===== src/rtl/dense_layer_seq.sv =====
// Sequential dense layer: one signed MAC iterated over batches, neurons and inputs,
// with per-neuron bias, optional ReLU, saturation to 2*WIDTH and a start/busy/done handshake.
module dense_layer_seq #(
  parameter int B     = 2,
  parameter int M     = 3,
  parameter int N     = 4,
  parameter int WIDTH = 16
) (
  input  logic                      clk,
  input  logic                      rst,
  input  logic                      start,
  input  logic                      relu_en,
  input  logic signed [WIDTH-1:0]   weights [M][N],
  input  logic signed [WIDTH-1:0]   inputs  [B][N],
  input  logic signed [2*WIDTH-1:0] bias    [M],
  output logic                      busy,
  output logic                      done,
  output logic signed [2*WIDTH-1:0] result  [B][M]
);

  localparam int RW = 2 * WIDTH;
  localparam int AW = RW + $clog2(N + 1);
  localparam int BW = (B > 1) ? $clog2(B) : 1;
  localparam int MW = (M > 1) ? $clog2(M) : 1;
  localparam int NW = (N > 1) ? $clog2(N) : 1;

  localparam logic [BW-1:0] B_LAST = BW'(B - 1);
  localparam logic [MW-1:0] M_LAST = MW'(M - 1);
  localparam logic [NW-1:0] N_LAST = NW'(N - 1);

  localparam logic signed [AW-1:0] SAT_HI = AW'({1'b0, {(RW - 1){1'b1}}});
  localparam logic signed [AW-1:0] SAT_LO = -SAT_HI - 1;

  typedef enum logic [1:0] {
    S_IDLE,
    S_MAC,
    S_WRITE,
    S_FIN
  } state_t;

  state_t                 r_state;
  logic [BW-1:0]          r_b;
  logic [MW-1:0]          r_m;
  logic [NW-1:0]          r_n;
  logic signed [AW-1:0]   r_acc;
  logic                   r_relu;
  logic                   r_done;

  logic signed [RW-1:0]   w_prod;
  logic [MW-1:0]          w_next_m;

  function automatic logic signed [AW-1:0] relu_f(input logic signed [AW-1:0] v,
                                                  input logic en);
    return (en && (v < 0)) ? '0 : v;
  endfunction

  function automatic logic signed [RW-1:0] sat_f(input logic signed [AW-1:0] v);
    if (v > SAT_HI) return SAT_HI[RW-1:0];
    if (v < SAT_LO) return SAT_LO[RW-1:0];
    return v[RW-1:0];
  endfunction

  // Operands are sign-extended to the full product width before multiplying.
  assign w_prod   = RW'(weights[r_m][r_n]) * RW'(inputs[r_b][r_n]);
  assign w_next_m = (r_m == M_LAST) ? '0 : r_m + 1'b1;

  assign busy = (r_state != S_IDLE);
  assign done = r_done;

  always_ff @(posedge clk or posedge rst) begin
    if (rst) begin
      r_state <= S_IDLE;
      r_b     <= '0;
      r_m     <= '0;
      r_n     <= '0;
      r_acc   <= '0;
      r_relu  <= 1'b0;
      r_done  <= 1'b0;
      for (int b = 0; b < B; b++)
        for (int m = 0; m < M; m++)
          result[b][m] <= '0;
    end else begin
      r_done <= 1'b0;
      case (r_state)
        S_IDLE: begin
          if (start) begin
            r_state <= S_MAC;
            r_b     <= '0;
            r_m     <= '0;
            r_n     <= '0;
            r_acc   <= AW'(bias[0]);
            r_relu  <= relu_en;
          end
        end
        S_MAC: begin
          r_acc <= r_acc + AW'(w_prod);
          if (r_n == N_LAST) begin
            r_n     <= '0;
            r_state <= S_WRITE;
          end else begin
            r_n <= r_n + 1'b1;
          end
        end
        S_WRITE: begin
          result[r_b][r_m] <= sat_f(relu_f(r_acc, r_relu));
          r_acc            <= AW'(bias[w_next_m]);
          r_m              <= w_next_m;
          if (r_m == M_LAST) begin
            if (r_b == B_LAST) begin
              r_b     <= '0;
              r_state <= S_FIN;
            end else begin
              r_b     <= r_b + 1'b1;
              r_state <= S_MAC;
            end
          end else begin
            r_state <= S_MAC;
          end
        end
        S_FIN: begin
          // done is registered, so it rises on the edge that returns to IDLE.
          r_done  <= 1'b1;
          r_state <= S_IDLE;
        end
        default: r_state <= S_IDLE;
      endcase
    end
  end

endmodule


===== config.mk =====
export PLATFORM = asap7
export DESIGN_NAME = dense_layer_seq
export DESIGN_NICKNAME = d
export VERILOG_FILES = /design/src/rtl/dense_layer_seq.sv
export SDC_FILE = /design/constraint.sdc
export NUM_CORES = 2
export LEC_CHECK = 0
export BUFFER_PORTS_ARGS = -buffer_cell BUFx2_ASAP7_75t_R
export CAP_MARGIN = 5
export CORE_MARGIN = 0.75
export CORE_UTILIZATION = 58
export CORNER = TC
export CTS_BUF_LIST = BUFx8_ASAP7_75t_R
export DETAILED_ROUTE_END_ITERATION = 16
export GPL_ROUTABILITY_DRIVEN = 0
export PLACE_DENSITY = 0.95
export RECOVER_POWER = 25
export SYNTH_ARGS = -nofsm -noshare
export SYNTH_HDL_FRONTEND = slang
export SYNTH_SLANG_ARGS = --single-unit

===== constraint.sdc =====
# times in ps, capacitances in fF
create_clock -name clk -period 1320 [get_ports clk]
set_input_delay 264 -clock clk [delete_from_list [all_inputs] [get_ports clk]]
set_output_delay 264 -clock clk [all_outputs]
set_load 1 [all_outputs]

==> metrics <==
outcome=finished, violations left; violated checks=max-capacitance violations, max-slew violations; Rows=93; clock-pin transition on the worst setup and hold timing paths=16 ps; endpoints failing setup=0; IO buf count=613; Post-Syn Area=371 um^2; Syn Area/Cell=0.118 um^2; arrival time worst endpoint=1308 ps; total congestion overflow=0; Yosys warnings=1; endpoints failing hold=0; Setup Buffers After CTS=0; via/cell ratio=7.39; CTS tree=built; Initial Util=58.5%; CTS max path bufs=3; die width=26.8 um; actual slew at the worst max-slew pin=862 ps; IO Pins=614; dpl hpwl=8.44 mm; antenna cells=0; routed vias=30600; H-tree levels=1; HP Class=reg2reg; die area=718 um^2; largest net degree at the start of global routing=171; Slew Viols, Final=239; DR pass1 iterations=6; 1st-iter DRT viols=1097; gr usage total=16.9%; RSZ-0062 raised after global routing=no; first-pass GRT wire length=15.7 mm; top cell type's share of synthesized area=24.1%; startpoint types=flop; DR WL/cell=2.47 um; max cap viols=2; Crit. End Element=flop; complex-gate fraction of the synthesized area=18.5%; Total Wirelength=10.2 mm; slowest CP cell=FAx1; Fin Setup TNS=0 ps; area share of fa/ha/maj cells after synthesis=17.2%; xor and xnor area share after synthesis=7.45%; ANT nets after route=0; Max Fclk=0.803 GHz; vias in the first global route=28800; Area Growth Syn to Fin=16.0%; Post-Syn Instances=3140; Worst slew margin=-169%; Filler Cell Count=2658; Worst Path Max Fanout=25; post-synth cell types=39; DRC viols=0; Core ar.=635 um^2; CTS resizes=0; sequential cell area fraction in the yosys report=24.1%; top cells by area, synth=DFFASRHQNx1 24%, FAx1 15%, AO21x1 8.2%; count of state elements after synthesis=236; Tmin final=1246 ps; share of cells above drive strength 1=35.8%; final worst clock skew=6.88 ps; Nets=4586; Die Height=26.8 um; Synth area leader=DFFASRHQNx1; CP Class=reg2reg; simple logic cell fraction of the synthesized area=20.8%; Worst-Skew Late Latency=84 ps; CTS sink count=236; Post-CTS Hold Buffers=0; Tcrit/Tclk final=94.4%; largest family of logic cells by synthesized area=simple AND/OR/NAND/NOR gates; critical path's largest stage delay=101 ps; clock tree root buffer cell=BUFx8; TritonCTS buffer count=26; CP Data Required Time=1382 ps
-- cell usage in the layout, fill, tap and decap left out, types with 47 or more instances in the layout --
| cell type | Yosys | layout |
|---|---|---|
| MAJx2 | 51 | 51 |
| TIEHIx1 | 1 | 236 |
| AO221x1 | 80 | 80 |
| OA211x2 | 54 | 54 |
| XOR2x2 | 75 | 75 |
| AND3x1 | 53 | 53 |
| BUFx2 | 178 | 614 |
| NOR2x1 | 257 | 257 |
| DFFASRHQNx1 | 236 | 236 |
| AOI21x1 | 47 | 47 |
| INVx1 | 693 | 700 |
| FAx1 | 281 | 281 |
| NAND2x1 | 183 | 183 |
| AND2x2 | 274 | 274 |
| OR2x2 | 53 | 53 |
| AO21x1 | 349 | 349 |
| XNOR2x2 | 92 | 92 |
| BUFx3 | 2 | 49 |
| OA21x2 | 62 | 62 |
-- cells by family after synthesis --
family	count (synthesis)
AND/OR/NAND/NOR	878
buffers and inverters	877
AO/OA/AOI/OAI	644
adder cells (fa/ha/maj)	332
flip-flops	236
XOR/XNOR	172
other	1
-- Yosys cell counts --
cell type / n
AND2x2: 274
AND3x1: 53
AND4x1: 5
AND5x1: 2
AO211x2: 2
AO21x1: 349
AO221x1: 80
AO222x2: 24
AO22x1: 7
AO31x2: 1
AOI211x1: 2
AOI21x1: 47
BUFx12f: 1
BUFx2: 178
BUFx3: 2
BUFx6f: 2
DFFASRHQNx1: 236
FAx1: 281
INVx1: 693
INVx2: 1
MAJx2: 51
NAND2x1: 183
NAND2x2: 3
NAND3x1: 1
NOR2x1: 257
NOR3x1: 1
OA211x2: 54
OA21x2: 62
OA31x2: 2
OAI21x1: 9
OAI22x1: 5
OR2x2: 53
OR3x1: 41
OR4x1: 2
OR5x1: 3
TIEHIx1: 1
XNOR2x1: 5
XNOR2x2: 92
XOR2x2: 75
-- worst paths after layout --
kind,start,to,slack [ps],cells past startpoint
hold / removal,r_m[0],r_m[0],66,1
setup reg to reg,r_n[1],r_acc[32],74,26
hold reg to reg,r_m[0],r_m[0],66,1
max in group asynchronous,rst,result[94],482,3
min in group asynchronous,rst,result[159],326,2
setup / recovery,r_n[1],r_acc[32],74,26
-- cell type report --
class	instances	area, um^2	area share [%]
Clock buffer	33	5.77	1.34
Clock inverter	14	0.773	0.179
Inverter	694	30.4	7.06
Multi-Input combinational cell	2026	238	55.2
Sequential cell	236	89.5	20.8
Tap cell	233	6.79	1.58
Tie cell	236	10.3	2.40
Timing Repair Buffer	665	49.4	11.5
-- state kept, by name (all words and copies together) (netlist names) --
register	flops
done	1
result	192
r_b	1
r_n	2
r_state	2
r_m	2
r_acc	35
r_relu	1
-- stage by stage --
step,std cells,setup WS (ps),util (%),hold slack (ps),area (um^2)
6_report,4137,73.9,67.9,66.3,431
2_1_floorplan,3375,95.6,-,62.2,382
4_1_cts,4137,80.5,67.9,65.9,431
3_5_place_dp,4090,32.9,66.9,66.2,424
5_1_grt,4137,27.2,67.9,68.1,431
3_3_place_gp,4090,56.1,66.9,65.9,424
-- worst max-delay path, delay by kind of cell, from the launching register on --
kind                     cells  cell delay [ps]
AO/OA/AOI/OAI                5              138
XOR/XNOR                     2               93
adder cells (fa/ha/maj)      6              342
flip-flops                   1               56
buffers and inverters        7              243
AND/OR/NAND/NOR              6              328
-- layer usage --
layer  routed length, um  global-route usage (%)
M4                  2070                    7.61
M3                  4990                    34.3
M5                   527                    4.83
M6                     8                       0
M7                     0                       0
M2                  2640                    36.0
Power is not shown: default switching activity piles up to over one toggle a cycle in this logic, so the estimate is an artifact.
